**config.mk**
```make
export PLATFORM = asap7
export DESIGN_NAME = fetch_unit
export DESIGN_NICKNAME = d
export VERILOG_FILES = /design/src/rtl/fetch_unit.sv
export SDC_FILE = /design/constraint.sdc
export NUM_CORES = 1
export LEC_CHECK = 0
export ABC_AREA = 1
export ABC_CLOCK_PERIOD_IN_PS = 550
export BUFFER_PORTS_ARGS = -buffer_cell BUFx2_ASAP7_75t_R
export CAP_MARGIN = 20
export CORE_ASPECT_RATIO = 0.8
export CORE_MARGIN = 1
export CORE_UTILIZATION = 54
export CORNER = BC
export CTS_BUF_LIST = BUFx4_ASAP7_75t_R
export CTS_CLUSTER_DIAMETER = 25
export DETAILED_ROUTE_END_ITERATION = 10
export MAX_ROUTING_LAYER = M5
export PLACE_DENSITY = 0.86
export SLEW_MARGIN = 20
export SYNTH_ARGS = -nofsm -noshare
export SYNTH_HDL_FRONTEND = slang
export SYNTH_SLANG_ARGS = --single-unit
```
**constraint.sdc**
```tcl
# times in ps, capacitances in fF
create_clock -name clk -period 550 [get_ports clk]
set_input_delay 110 -clock clk [delete_from_list [all_inputs] [get_ports clk]]
set_output_delay 110 -clock clk [all_outputs]
set_load 2 [all_outputs]
```
**src/rtl/fetch_unit.sv**
```systemverilog
// rtl/fetch_unit.sv - instruction fetch unit with PC, two-entry {inst, pc} buffer and redirect flush
// Optional feature macro: FETCH_PERF_CNT_EN adds the fetch_count push counter output.
module fetch_unit #(
    parameter logic [31:0] RESET_PC = 32'h0000_0000
) (
    input  logic        clk,
    input  logic        rst,
    output logic [31:0] fetch_addr,
    output logic        fetch_req,
    input  logic [31:0] request_data,
    input  logic        fetch_data_valid,
    input  logic        redirect_valid,
    input  logic [31:0] redirect_pc,
    output logic [31:0] inst_out,
    output logic [31:0] inst_pc,
    output logic        inst_valid,
    input  logic        inst_ready,
    output logic        misalign_err
`ifdef FETCH_PERF_CNT_EN
    ,
    output logic [31:0] fetch_count
`endif
);

    typedef enum logic [1:0] {
        FETCH = 2'd0,
        FULL  = 2'd1,
        FLUSH = 2'd2
    } state_t;

    state_t      state, state_d;
    logic [31:0] pc;
    logic [1:0]  count, count_d;
    logic        rd_ptr, wr_ptr;
    logic [31:0] buf_data [2];
    logic [31:0] buf_pc   [2];
    logic        push, pop;

    assign fetch_addr = {2'b00, pc[31:2]};
    assign inst_valid = (count != 2'd0);
    assign inst_out   = inst_valid ? buf_data[rd_ptr] : 32'h0;
    assign inst_pc    = inst_valid ? buf_pc[rd_ptr]   : 32'h0;

    // fetch_req already excludes redirect cycles, so a redirect discards the push
    always_comb begin
        push    = fetch_req & fetch_data_valid;
        pop     = inst_valid & inst_ready;
        count_d = count;
        if (redirect_valid) begin
            count_d = 2'd0;
        end else begin
            case ({push, pop})
                2'b10:   count_d = count + 2'd1;
                2'b01:   count_d = count - 2'd1;
                default: count_d = count;
            endcase
        end
    end

    always_comb begin
        state_d   = state;
        fetch_req = 1'b0;
        case (state)
            FETCH: begin
                fetch_req = rst && (count < 2'd2) && !redirect_valid;
                if (count_d == 2'd2) begin
                    state_d = FULL;
                end
            end
            FULL: begin
                if (pop) begin
                    state_d = FETCH;
                end
            end
            FLUSH:   state_d = FETCH;
            default: state_d = FETCH;
        endcase
        if (redirect_valid) begin
            state_d = FLUSH;
        end
    end

    always_ff @(posedge clk or negedge rst) begin
        if (!rst) begin
            state <= FETCH;
        end else begin
            state <= state_d;
        end
    end

    always_ff @(posedge clk or negedge rst) begin
        if (!rst) begin
            pc           <= RESET_PC;
            count        <= 2'd0;
            rd_ptr       <= 1'b0;
            wr_ptr       <= 1'b0;
            misalign_err <= 1'b0;
            for (int i = 0; i < 2; i++) begin
                buf_data[i] <= 32'h0;
                buf_pc[i]   <= 32'h0;
            end
        end else begin
            count <= count_d;
            if (redirect_valid) begin
                pc     <= {redirect_pc[31:2], 2'b00};
                rd_ptr <= 1'b0;
                wr_ptr <= 1'b0;
                if (redirect_pc[1:0] != 2'b00) begin
                    misalign_err <= 1'b1;
                end
            end else begin
                if (push) begin
                    buf_data[wr_ptr] <= request_data;
                    buf_pc[wr_ptr]   <= pc;
                    wr_ptr           <= ~wr_ptr;
                    pc               <= pc + 32'd4;
                end
                if (pop) begin
                    rd_ptr <= ~rd_ptr;
                end
            end
        end
    end

`ifdef FETCH_PERF_CNT_EN
    always_ff @(posedge clk or negedge rst) begin
        if (!rst) begin
            fetch_count <= 32'h0;
        end else if (push) begin
            fetch_count <= fetch_count + 32'd1;
        end
    end
`endif

endmodule

```
-- Yosys cells after proc, flatten, opt, wreduce, memory -nomap -nowiden
Index checks and enable logic that the tools add are counted.
- add/subtract/negate cells: 3
- magnitude comparators: 4
- eq/ne operators: 6
- multiplexer cells: 25
- bitwise operators: 7
- reductions and logical operators: 12
- operators with widths (operator ; number):
    32-bit two-way mux ; 11
    64-bit bitwise mux ; 2
    32-bit by 3-bit adder with 32-bit output (second input constant) ; 1
    32-bit demux with 1-bit select ; 1
    2-bit two-way mux ; 4
    2-bit one-hot mux with 2 select lines ; 2
    2-bit nonzero test ; 4
    3-bit != test (second input constant) ; 2
    2-bit AND reduction ; 3
    1-bit two-way mux ; 5
    2-bit by 1-bit == test with 1-bit output (second input constant) ; 2
    2-bit == test (second input constant) ; 2
    2-bit >= comparator (second input constant) ; 2
    1-bit NOT with 2-bit output ; 2
    1-bit logical AND ; 3
    1-bit NOT ; 3
    2-bit by 1-bit adder with 2-bit output (second input constant) ; 1
    1-bit AND ; 2
    2-bit zero test ; 1
    2-bit by 1-bit less-than comparator with 1-bit output (second input constant) ; 1
    2-bit less-than comparator (second input constant) ; 1
    2-bit by 1-bit subtractor with 2-bit output (second input constant) ; 1
    1-bit zero test ; 1
- bits in registers: 167
- input bits: 69
- word-level logic and storage cells: 67

-- Depth between registers and ports, before layout
Gate-level depths: netlist of run 1.
- word-level depth: 12
- depth in mapped cells: 9

-- Worst setup path before layout of run 1
No wires, ideal clock.
- path kind: input-to-output
- start point: in redirect_valid
- end point: out fetch_req
- data arrival time: 160.8 ps
- path slack: 279.2 ps
- cell stages on the path: 4
- path buffers: 1
- cell sequence: BUFx6f NOR2x2 NAND2x2 NOR2x2
- cells in the longest elaborated chain, start to end: 3
- ends and longest elaborated chain (what ; line ; RTL):
    start, declared ; 12 ; input logic redirect_valid,
    1-bit zero test ; 65 ; fetch_req = rst && (count < 2'd2) && !redirect_valid;
    1-bit logical AND ; 65 ;
    1-bit two-way mux ; 63 ; case (state)
    end, declared ; 9 ; output logic fetch_req,
No other way between the ends.

-- Worst setup path in the final report of run 1
- start point: reg count[0]
- end point: out inst_out[25]
- cells in the longest elaborated chain, start to end: 2
- ends and longest elaborated chain (what ; line ; RTL):
    start, declared ; 33 ; logic [1:0] count, count_d;
    start signal, assigned ; 103 ; count <= count_d;
    2-bit nonzero test ; 40 ; assign inst_valid = (count != 2'd0);
    32-bit two-way mux ; 41 ; assign inst_out = inst_valid ? buf_data[rd_ptr] : 32'h0;
    end, declared ; 14 ; output logic [31:0] inst_out,
No other way between the ends.

==> flow_results.org, run 1 <==
** Run status
- The flow ran to the end, and the final reports show no timing, DRC or antenna violations.

** Yosys
- Each instance of the synthesized netlist takes up on average 0.146 sq um.
- The most common cell in the synthesized netlist is DFFASRHQNx1.
- Synth Instances :: 899
- Sorting the synthesized cells by how often they occur yields DFFASRHQNx1 (161), NOR2x1 (152), AO21x2 (110).
- Yosys attributes the largest share of cell area to DFFASRHQNx1 (46%), NOR2x1 (10%), AO21x2 (8.5%).
- The biggest area contributor in the post-synthesis netlist is DFFASRHQNx1.
- Proportion of register bits with asynchronous set or reset after synthesis :: 1.00
- Number of synthesis warnings :: 1
- Of the synthesized area, sequential elements account for 0.464.
- The cell area that synthesis handed to floorplanning was 132 sq um.
- In this run, synthesis produced a sequential element count of 161.
- The most used flip-flop cell after synthesis is DFFASRHQNx1.
- In this run, distinct cell masters in the synthesized netlist total 34.
- Of the post-synthesis cell area, the dominant cell type holds 0.464.

** Clock tree
- Clock transition at the registers of the reported paths :: 23 ps
- After clock tree synthesis, the repair step resized 0 gates.
- Clock Sink Count :: 161
- Clock Tree Buf Depth :: 2
- In this run the number of H-tree levels came out at 4.
- Clock buffer count from CTS :: 17
- The later pin in the worst-skew pair is clocked with a latency of 58 ps.
- Quantity of hold-fixing buffers added after cts :: 0
- TritonCTS built the clock tree.
- Buffers added to address setup during post-CTS repair amount to 0.
- Cell at the root of the clock tree :: BUFx4

** Drt
- The routed layout has 8992 vias.
- Starting DRC count in detailed routing :: 255
- Total detailed-routing wirelength :: 2600 um
- The first detailed-routing pass ran for 4 iterations.
- Remaining DRCs :: 0
- Vias/cell :: 6.88
- After detailed routing, the average wire length per cell comes to 1.99 um.
- Antenna-violating nets left :: 0

** Setup path
- FF-to-FF Start :: count[1]
- Crit-path max cell delay :: 86 ps
- Critical Path Slowest Stage Cell :: NAND2x1
- Kind of end point of the critical path :: output port
- Reg2reg end :: pc[30]
- Largest fanout on the critical path :: 39
- Worst endpoint required time :: 440 ps
- Internal reg-to-reg setup slack :: 246 ps
- Depth of the most critical reg-to-reg path :: 8
- Data on the critical path arrives at its endpoint at 293 ps.
- Kind of start point of the critical path :: flip-flop
- The critical path is of the flip-flop to output port type.
- Cells traversed along the worst timing path :: NAND2x1 -> BUFx3 -> OA211x2 -> BUFx2

** Cells and area
- Compared with the post-synthesis result, the final layout area differs by 15.8%.
- Ratio of cells with drive above 1 in the final layout :: 0.358
- Number of non-filler instances in the completed layout :: 1307
- Net count, final :: 1261
- Final standard cell utilization of the core :: 0.637
- Number of diodes :: 0

** Global route
- The via count of the first global-routing pass came to 8244.
- Layer with the highest usage after global routing :: M2
- Across every metal layer, demand over resource in global routing totals 0.133.
- Wire length of the first global-routing pass :: 4160 um
- Global routing M3 resource utilization :: 0.195
- GR Overflow Total :: 0
- For this run, global-route usage on M4 was measured as 0.0252.
- In the global route stage, M2 resource usage came out at 0.251.
- Entering global routing, the biggest net connects 83 pins.

** Die
- Die footprint :: 311 sq um
- Die height :: 16.0 um
- Initial cell density of the core :: 0.550
- The floorplan step set the die width to 19.5 um.
- 168 I/O pins were placed.
- Core region area :: 239 sq um
- Number of cell rows :: 51

** Timing
- Setup repair after global routing left no endpoint under its margin.
- The final hold violation count came to 0.
- For this run, the top clock speed supported by timing is 2.48 GHz.
- Number of pins exceeding their max-slew limit in the final report :: 0
- The clock arrives with 4.80 ps of skew.
- In the post-route analysis, the smallest setup slack over all paths is 147 ps.
- Clock period minus final worst setup slack :: 403 ps
- After routing, the total negative slack on setup checks comes to 0 ps.
- Setup violations remaining at the end of the flow were counted as 0.
- Actual transition at the worst max-transition pin :: 215 ps
- Dividing the final minimum period by the clock period gives 0.733.
- Headroom to the max-slew limit came out at 0.328.

** Place
- Prior to clock tree synthesis, the placed netlist has a worst setup slack of 172 ps.
- Counting tap cells, the placed design contains a total of 1275 instances.
- The wire-length estimate of the detail-placed layout is 1840 um.
- Placer Congestion :: 0.584
- Input and output buffers added on the ports amount to 163.

** Worst hold path
- In this run the worst hold path is classified as flip-flop to flip-flop.
- In this run the most critical hold path is launched from misalign_err.
- Along the worst hold path, the cell count comes to 1.
- The path with the worst hold slack has its endpoint at misalign_err.

** Power and ir drop
- Power Dens Cells :: 8170 mW/mm^2
- VDD sags by at most 2.54 mV.
- Static Leakage :: 0.0737 uW

** Flow run
- Total of max-cap violations :: 0
## per-stage QoR
step	total power, uW	area (sq um)	hold slack (ps)
2_1_floorplan	883	139	36.0
3_3_place_gp	942	147	37.2
3_5_place_dp	949	147	37.7
6_report	1250	153	38.1
5_1_grt	1290	153	39.2
4_1_cts	1250	153	38.0
## final cells by class
cell class	count	area [sq um]
fillers	1260	86.9
flip-flops and latches	161	61.0
multi-input cells	566	57.8
repair buffers	175	13.1
tie cells	165	7.22
inverters	106	4.69
clock inverters	15	3.95
well taps	102	2.97
clock buffers	17	1.74
## sequential cells by signal, indices dropped and copies added, names as in the netlist
signal        cells
buf_data         64
wr_ptr            1
buf_pc           60
count             2
rd_ptr            1
pc               30
state             2
misalign_err      1
## cells by family after synthesis
| group | Yosys count | share of synthesized area |
|---|---|---|
| buffers and inverters | 170 | 0.0981 |
| DFF | 161 | 0.464 |
| AOI/OAI and AO/OA | 272 | 0.228 |
| and+or+nand+nor | 285 | 0.198 |
| xor gates and xnor gates | 9 | 0.0110 |
| other | 2 | 0.000665 |
## layer usage
metal  up-vias  wire, um
M6           0         0
M5           0       110
M3         614      1230
M4         118       283
M2        4918       979
M1        3342         -
M7           -         0
## layout by cell type, fill, tap and decap left out
| cell | count |
|---|---|
| BUFx6f | 2 |
| CKINVDCx8 | 1 |
| NAND2x1 | 87 |
| XOR2x2 | 9 |
| AO221x1 | 3 |
| BUFx2 | 162 |
| AOI22x1 | 20 |
| INVx3 | 1 |
| CKINVDCx6p67 | 8 |
| TIEHIx1 | 161 |
| AND3x4 | 2 |
| NOR3x1 | 4 |
| INVx2 | 2 |
| AOI211x1 | 1 |
| AO21x2 | 110 |
| BUFx4 | 17 |
| OA21x2 | 9 |
| OR2x2 | 1 |
| OA211x2 | 62 |
| INVx5 | 5 |
| NOR2x2 | 5 |
| NOR2x1 | 152 |
| OA22x2 | 1 |
| BUFx3 | 11 |
| AOI21x1 | 9 |
| TIELOx1 | 4 |
| OR4x1 | 2 |
| AO21x1 | 24 |
| NAND3x1 | 4 |
| DFFASRHQNx1 | 161 |
| OAI21x1 | 31 |
| AO22x1 | 2 |
| AND2x2 | 18 |
| AND4x1 | 1 |
| AND3x1 | 5 |
| CKINVDCx5p33 | 1 |
| INVx1 | 103 |
| NAND2x2 | 4 |
## where the power goes
group / switching, uW / internal [uW]
registers: 80.5 / 509
logic: 163 / 187
clock network: 202 / 104
## critical path, delay by kind of cell (launching register included)
kind	cells	cell delay, ps
AND/OR/NAND/NOR	1	86
buffers and inverters	2	61
flip-flops	1	59
AO/OA/AOI/OAI	1	26
## worst max-delay path by stage
stage,from,cells past startpoint,end
after floorplan,redirect_valid,4,fetch_req
after CTS,count[0],4,inst_pc[2]
final,count[0],4,inst_out[25]
after global placement,rst,9,pc[24]
after detailed placement,rst,9,pc[22]
after global routing,count[0],4,inst_out[16]
No activity file was read; power rests on OpenSTA's default activity.
==> inputs of run 2 (changes only) <==
Settings changed: ABC_CLOCK_PERIOD_IN_PS 550 to 380.
Clock period 550 ps to 380 ps, I/O delays scaled along.
==> run 2 against run 1 <==
Effect of this change:
- cell area about the same
- routed wire length decreased by 0.65%
- combinational power increased by 44%
- critical endpoint is now inst_pc[29]
==> flow_results.org, run 2 (synthesis gave the netlist of run 1 again) <==
** Run status
- Run status :: completed

** Place
- Summed over all nets, the half-perimeter wirelength after detailed placement is 1810 um.
- Setup WS pre-CTS :: 108 ps
- Routability-driven placement finished with a final weighted congestion of 0.587.
- Placed Instances :: 1278
- The count of buffers added on input and output ports is 163.

** Timing
- Setup TNS Final :: 0 ps
- Final cycle utilization of the critical path :: 0.892
- Measured against its own limit, the worst slew margin works out to 0.218.
- The routed design could run at a clock period as short as 339 ps.
- Setup violations remaining at the end of the flow were counted as 0.
- Static timing analysis puts the maximum clock frequency at 2.95 GHz.
- Hold Vio Cnt, Final :: 0
- Setup slack closes at 40.9 ps.
- Actual transition at the worst max-transition pin :: 250 ps
- Setup repair after global routing left no endpoint under its margin.
- The final number of max-transition violations came to 0.
- Clock skew :: 4.96 ps

** Clock tree
- Total number of H-tree levels :: 4
- Clock Sink Count :: 161
- TritonCTS built the clock tree.
- Quantity of hold-fixing buffers added after cts :: 0
- Clock Tree Buf Depth :: 2
- Post-CTS Setup Inserts :: 0
- Clock transition at the registers of the reported paths :: 24 ps
- CTS-repair resized insts :: 0
- Insertion delay to the later sink of the worst-skew pair :: 58 ps
- The number of clock buffers added by TritonCTS is 17.
- Cell at the root of the clock tree :: BUFx4

** Global route
- Entering global routing, the biggest net connects 108 pins.
- Summed over all layers, the global routing overflow is 0.
- In the global route stage, overall resource usage came out at 0.130.
- Vias in the first global route :: 8119
- Wire length of the first global-routing pass :: 4060 um

** Drt
- Drt pass-1 iters :: 4
- Wire segments on M3 add up to 1230 um in the final route.
- In the routed layout, each cell is associated on average with a via count of 6.79.
- The highest metal layer carrying signal wires in the routed design is M5.
- Remaining DRCs :: 0
- Routed M2 length :: 1010 um
- Detailed routing placed a total of 249 um of wire on M4.
- Total detailed-routing wirelength :: 2580 um
- Antenna-violating nets left :: 0
- Starting DRC count in detailed routing :: 186
- The routed layout has 8900 vias.
- After detailed routing, the average wire length per cell comes to 1.97 um.

** Cells and area
- The area growth from synthesis to layout is 15.8%.
- In the final layout, the share of cells above drive strength 1 is 0.359.
- Number of diodes :: 0
- Most common cell after layout, fill and taps aside :: BUFx2
- Number of non-filler instances in the completed layout :: 1310
- The final layout contains 1264 nets.
- Register with the most flip-flops :: buf_data
- The register with the most flip-flops in the layout has 64 of them.
- Final standard cell utilization of the core :: 0.636
- Largest registers :: buf_data x64, buf_pc x60, pc x30
- Most used cells in the layout excluding fill and tap cells :: BUFx2 (162), DFFASRHQNx1 (161), TIEHIx1 (161)

** Setup path
- Critical path start-end classification :: flip-flop to output port
- Kind of start point of the critical path :: flip-flop
- Kind of end point of the critical path :: output port
- Crit path arrival time :: 263 ps
- Data on the critical path is required at its endpoint by 304 ps.
- Largest fanout on the critical path :: 43

** Die
- Die width :: 19.5 um
- In this run the standard cell core region covers 239 sq um.
- Number of cell rows :: 51
- 168 I/O pins were placed.
- Initial cell density of the core :: 0.550
- The die covers 311 sq um.
- Die height :: 16.0 um

** Worst hold path
- Hold crit path type :: primary input to flip-flop

** Flow run
- Max-cap violations in this run came to 0.

** Power and ir drop
- Maximum vdd ir drop :: 4.37 mV
- For this design the static power due to leakage is 0.0743 uW.
- Power spread over the standard cell area amounts to 11700 mW/mm^2.
## run 2: cell count changes in the layout (fill, tap and decap cells not counted), sizes merged
cell     delta
BUF         +3
CKINVDC     -2
INV         +2
## run 2: critical path, stage by stage (launching register included)
cell,delay (ps)
DFFASRHQNx1,59
NAND2x1,43
BUFx6f,36
OA211x2,36
BUFx2,17
## run 2: metrics by stage
step	instance area, sq um	power (uW)	hold WS (ps)
2_1_floorplan	139	1280	36.0
3_3_place_gp	147	1360	37.7
3_5_place_dp	147	1370	37.4
4_1_cts	152	1790	26.6
5_1_grt	152	1840	25.4
6_report	152	1780	27.8
## run 2: metal layers
metal / vias to the layer above / track usage
M5: 0 / 0.0263
M1: 3348 / -
M3: 552 / 0.190
M7: - / -
M4: 104 / 0.0282
M2: 4896 / 0.245
M6: 0 / -
## run 2: worst paths after layout
path | from | slack [ps] | depth (start not counted) | end
min | redirect_pc[24] | 28 | 3 | pc[24]
min in group asynchronous | rst | 52 | 2 | buf_data[26]
max | count[0] | 41 | 4 | inst_pc[29]
min reg2reg | misalign_err | 39 | 1 | misalign_err
max reg2reg | count[0] | 121 | 8 | state[0]
max in group asynchronous | rst | 199 | 3 | buf_pc[16]
## run 2: report_power, final
group          total (uW)  switching, uW  leakage [uW]  internal (uW)
logic                 505            235        0.0524            270
registers             854            117        0.0192            737
clock network         423            279       0.00268            144
## run 2: cell type report
class	instances	area, sq um
clock buffer	17	1.74
clock inverter	15	3.34
fill	1247	87.0
inverter	106	4.69
multi-input combinational	566	57.8
sequential	161	61.0
tap	102	2.97
tie	165	7.22
timing repair buffer	178	13.6
==> inputs of run 3 (changes only) <==
Settings changed: CTS_BUF_LIST BUFx4_ASAP7_75t_R to BUFx8_ASAP7_75t_R BUFx16f_ASAP7_75t_R.
==> run 3 against run 2 <==
Effect of this change:
- clock skew up 2.8 ps
- largest power group unchanged
- highest routed layer unchanged
- sequential share of layout area decreased by 1.0 points
- sequential power up 0.6%
- critical path depth is the same
- non-clock buffer count up 1
- core utilization is 1.6 points higher
- global-route usage up 0.19 points
- critical endpoint unchanged
- die area unchanged
- critical path type unchanged
==> flow_results.org, run 3 (synthesis gave the netlist of run 1 again) <==
** Run status
- Run status :: completed

** Setup path
- Crit-path max cell delay :: 57 ps
- Largest fanout on the critical path :: 43
- Internal reg-to-reg setup slack :: 121 ps
- Worst endpoint required time :: 304 ps
- The worst setup path is launched from a flip-flop.
- Crit path arrival time :: 261 ps
- Critical path start-end classification :: flip-flop to output port
- Critical path buffers and inverters :: 2
- The endpoint identified for the worst register-to-register timing path is state[0].
- Dominant delay contributor by cell family on the critical path :: flip-flops
- Critical Path Slowest Stage Cell :: DFFASRHQNx1
- Depth of the most critical reg-to-reg path :: 8
- Cells traversed along the worst timing path :: NAND2x1 -> BUFx6f -> OA211x2 -> BUFx2
- The worst setup path is captured at an output port.
- The critical path starts at count[0].
- FF-to-FF Start :: count[0]

** Worst hold path
- Hold crit path type :: primary input to flip-flop
- Along the worst hold path, the cell count comes to 3.
- Launch instance of the worst min-delay path :: redirect_pc[15]
- The path with the worst hold slack has its endpoint at pc[15].

** Timing
- F_max :: 2.97 GHz
- Of the available clock period, the critical path in the final layout requires 0.886.
- Max-slew headroom :: 0.546
- Number of pins exceeding their max-slew limit in the final report :: 0
- Subtracting the final worst setup slack from the clock period gives 337 ps.
- Setup violations remaining at the end of the flow were counted as 0.
- RSZ-0062 raised after global routing :: no
- Summed over all failing endpoints, the final setup total negative slack is 0 ps.
- For the pin with the worst max-slew slack, the measured transition is 145 ps.
- Clock skew :: 7.72 ps
- The final hold violation count is 0.

** Power and ir drop
- The analysis attributes to net switching a power of 682 uW.
- Clock group share of total power :: 0.359
- Power Dens Cells :: 13600 mW/mm^2
- Of the total power, the share spent switching nets is 0.320.
- Seq pwr share :: 0.403
- Combinational group share of total power :: 0.238
- Static Leakage :: 0.0787 uW
- Maximum vdd ir drop :: 5.53 mV
- Internal portion of total power :: 1450 uW

** Global route
- Entering global routing, the biggest net connects 108 pins.
- The first global-routing pass estimated 4090 um of wire.
- After global routing the overflow that remains totals 0.
- In the global route stage, overall resource usage came out at 0.132.
- Vias in the first global route :: 8143

** Cells and area
- The register with the most flip-flops in the layout has 64 of them.
- Synth-to-layout area growth :: 18.7%
- Counting the fill cells in the layout gives 1223.
- Of the cells placed in the final design, the portion with a size suffix greater than 1 is 0.360.
- Most used cells in the layout excluding fill and tap cells :: BUFx2 (162), DFFASRHQNx1 (161), TIEHIx1 (161)
- With fillers left out, the area of the finished cells amounts to 156 sq um.
- Leaving out fill and tap cells, the most frequent cell in the layout is BUFx2.
- Largest registers :: buf_data x64, buf_pc x60, pc x30
- Counting flops per register, the top entry is buf_data.
- The final layout contains 1265 nets.
- The number of antenna diodes in the final layout is 0.

** Flow run
- Total of max-cap violations :: 0

** Place
- Summing all placed instances gives a cell area of 147 sq um.
- Buffers placed on the I/O ports in this run total 163.
- The congestion estimate from routability-driven global placement came to 0.587.
- Estimated wirelength of the detail-placed design :: 1810 um

** Die
- Die height :: 16.0 um
- The initial utilization of the core area, before any placement, comes to 0.550.
- Number of primary I/O pins :: 168
- The die covers 311 sq um.
- Die width :: 19.5 um
- Number of cell rows :: 51
- The floorplan step defined a core boundary enclosing 239 sq um.

** Drt
- Vias/cell :: 6.79
- The first routing iteration left 232 violations.
- The pre-antenna-repair detailed-routing pass consisted of 4 iterations.
- Post-DR wirelength/cell :: 1.98 um
- Via total after detailed routing :: 8896
- Remaining DRCs :: 0
- The detail route stage leaves a number of antenna-violating nets equal to 0.
- Total detailed-routing wirelength :: 2600 um

** Clock tree
- Cell at the root of the clock tree :: BUFx8
- Counting along the longest clock path gives a buffer depth of 2.
- Quantity of hold-fixing buffers added after cts :: 0
- Buffers inserted during clock tree synthesis total 17.
- Counting every sink on the clock net gives 161.
- TritonCTS clock tree :: built
- After clock tree synthesis, the clock-pin slew on the worst setup and hold paths is 11 ps.
- After clock tree synthesis, the repair step resized 0 gates.
- Total number of H-tree levels :: 4
- Insertion delay to the later sink of the worst-skew pair :: 62 ps
- Post-CTS Setup Inserts :: 0
[run 3: cell types whose count changed in the layout (fill, tap and decap cells not counted)]
cell	before	now
BUFx16f	0	17
BUFx4	17	0
BUFx8	0	1
[run 3: worst max path at each step]
stage | slack (ps) | cells after the start | endpoint
after floorplan | 155 | 9 | buf_pc[59]
after global placement | 110 | 4 | inst_pc[31]
after detailed placement | 108 | 4 | inst_pc[31]
after CTS | 45 | 4 | inst_pc[31]
after global routing | 33 | 4 | inst_pc[25]
final | 43 | 4 | inst_pc[29]
[run 3: stage by stage]
| step | hold slack, ps | cells | power [uW] | worst slack (ps) | utilization |
|---|---|---|---|---|---|
| after floorplan | 36.0 | 1062 | 1280 | 155 | - |
| after global placement | 37.7 | 1278 | 1360 | 110 | 0.615 |
| after detailed placement | 37.4 | 1278 | 1370 | 108 | 0.615 |
| after CTS | 26.8 | 1310 | 2130 | 45.0 | 0.651 |
| after global routing | 25.7 | 1311 | 2190 | 33.0 | 0.653 |
| final | 27.1 | 1311 | 2130 | 43.4 | 0.653 |
[run 3: routing by layer]
layer | vias to the layer above | global-route usage | wire length, um
M2 | 4896 | 0.246 | 1010
M1 | 3350 | - | -
M7 | - | - | 0
M4 | 113 | 0.0255 | 241
M3 | 537 | 0.193 | 1240
M6 | 0 | - | 0
M5 | 0 | 0.0333 | 107
[run 3: worst register-to-register path, stage by stage (launching register included)]
cell and delay [ps]:
DFFASRHQNx1 57, NAND2x1 45, BUFx6f 39, AND2x2 31
INVx1 19, NOR3x1 18, OAI21x1 12, AOI21x1 12
OAI21x1 12
[run 3: final cells by class]
type / count / area [sq um] / area share
Sequential cell: 161 / 61.0 / 0.391
Tie cell: 165 / 7.22 / 0.0462
Timing Repair Buffer: 179 / 13.9 / 0.0888
Tap cell: 102 / 2.97 / 0.0190
Clock buffer: 17 / 5.31 / 0.0340
Multi-Input combinational cell: 566 / 57.8 / 0.370
Inverter: 106 / 4.69 / 0.0300
Clock inverter: 15 / 3.34 / 0.0214
[run 3: power groups by stage]
stage / registers (uW) / logic, uW / clock network (uW)
6_report: 859 / 507 / 765
5_1_grt: 866 / 533 / 793
4_1_cts: 860 / 505 / 770
3_5_place_dp: 870 / 503 / 0
3_3_place_gp: 869 / 496 / 0
2_1_floorplan: 856 / 422 / 0
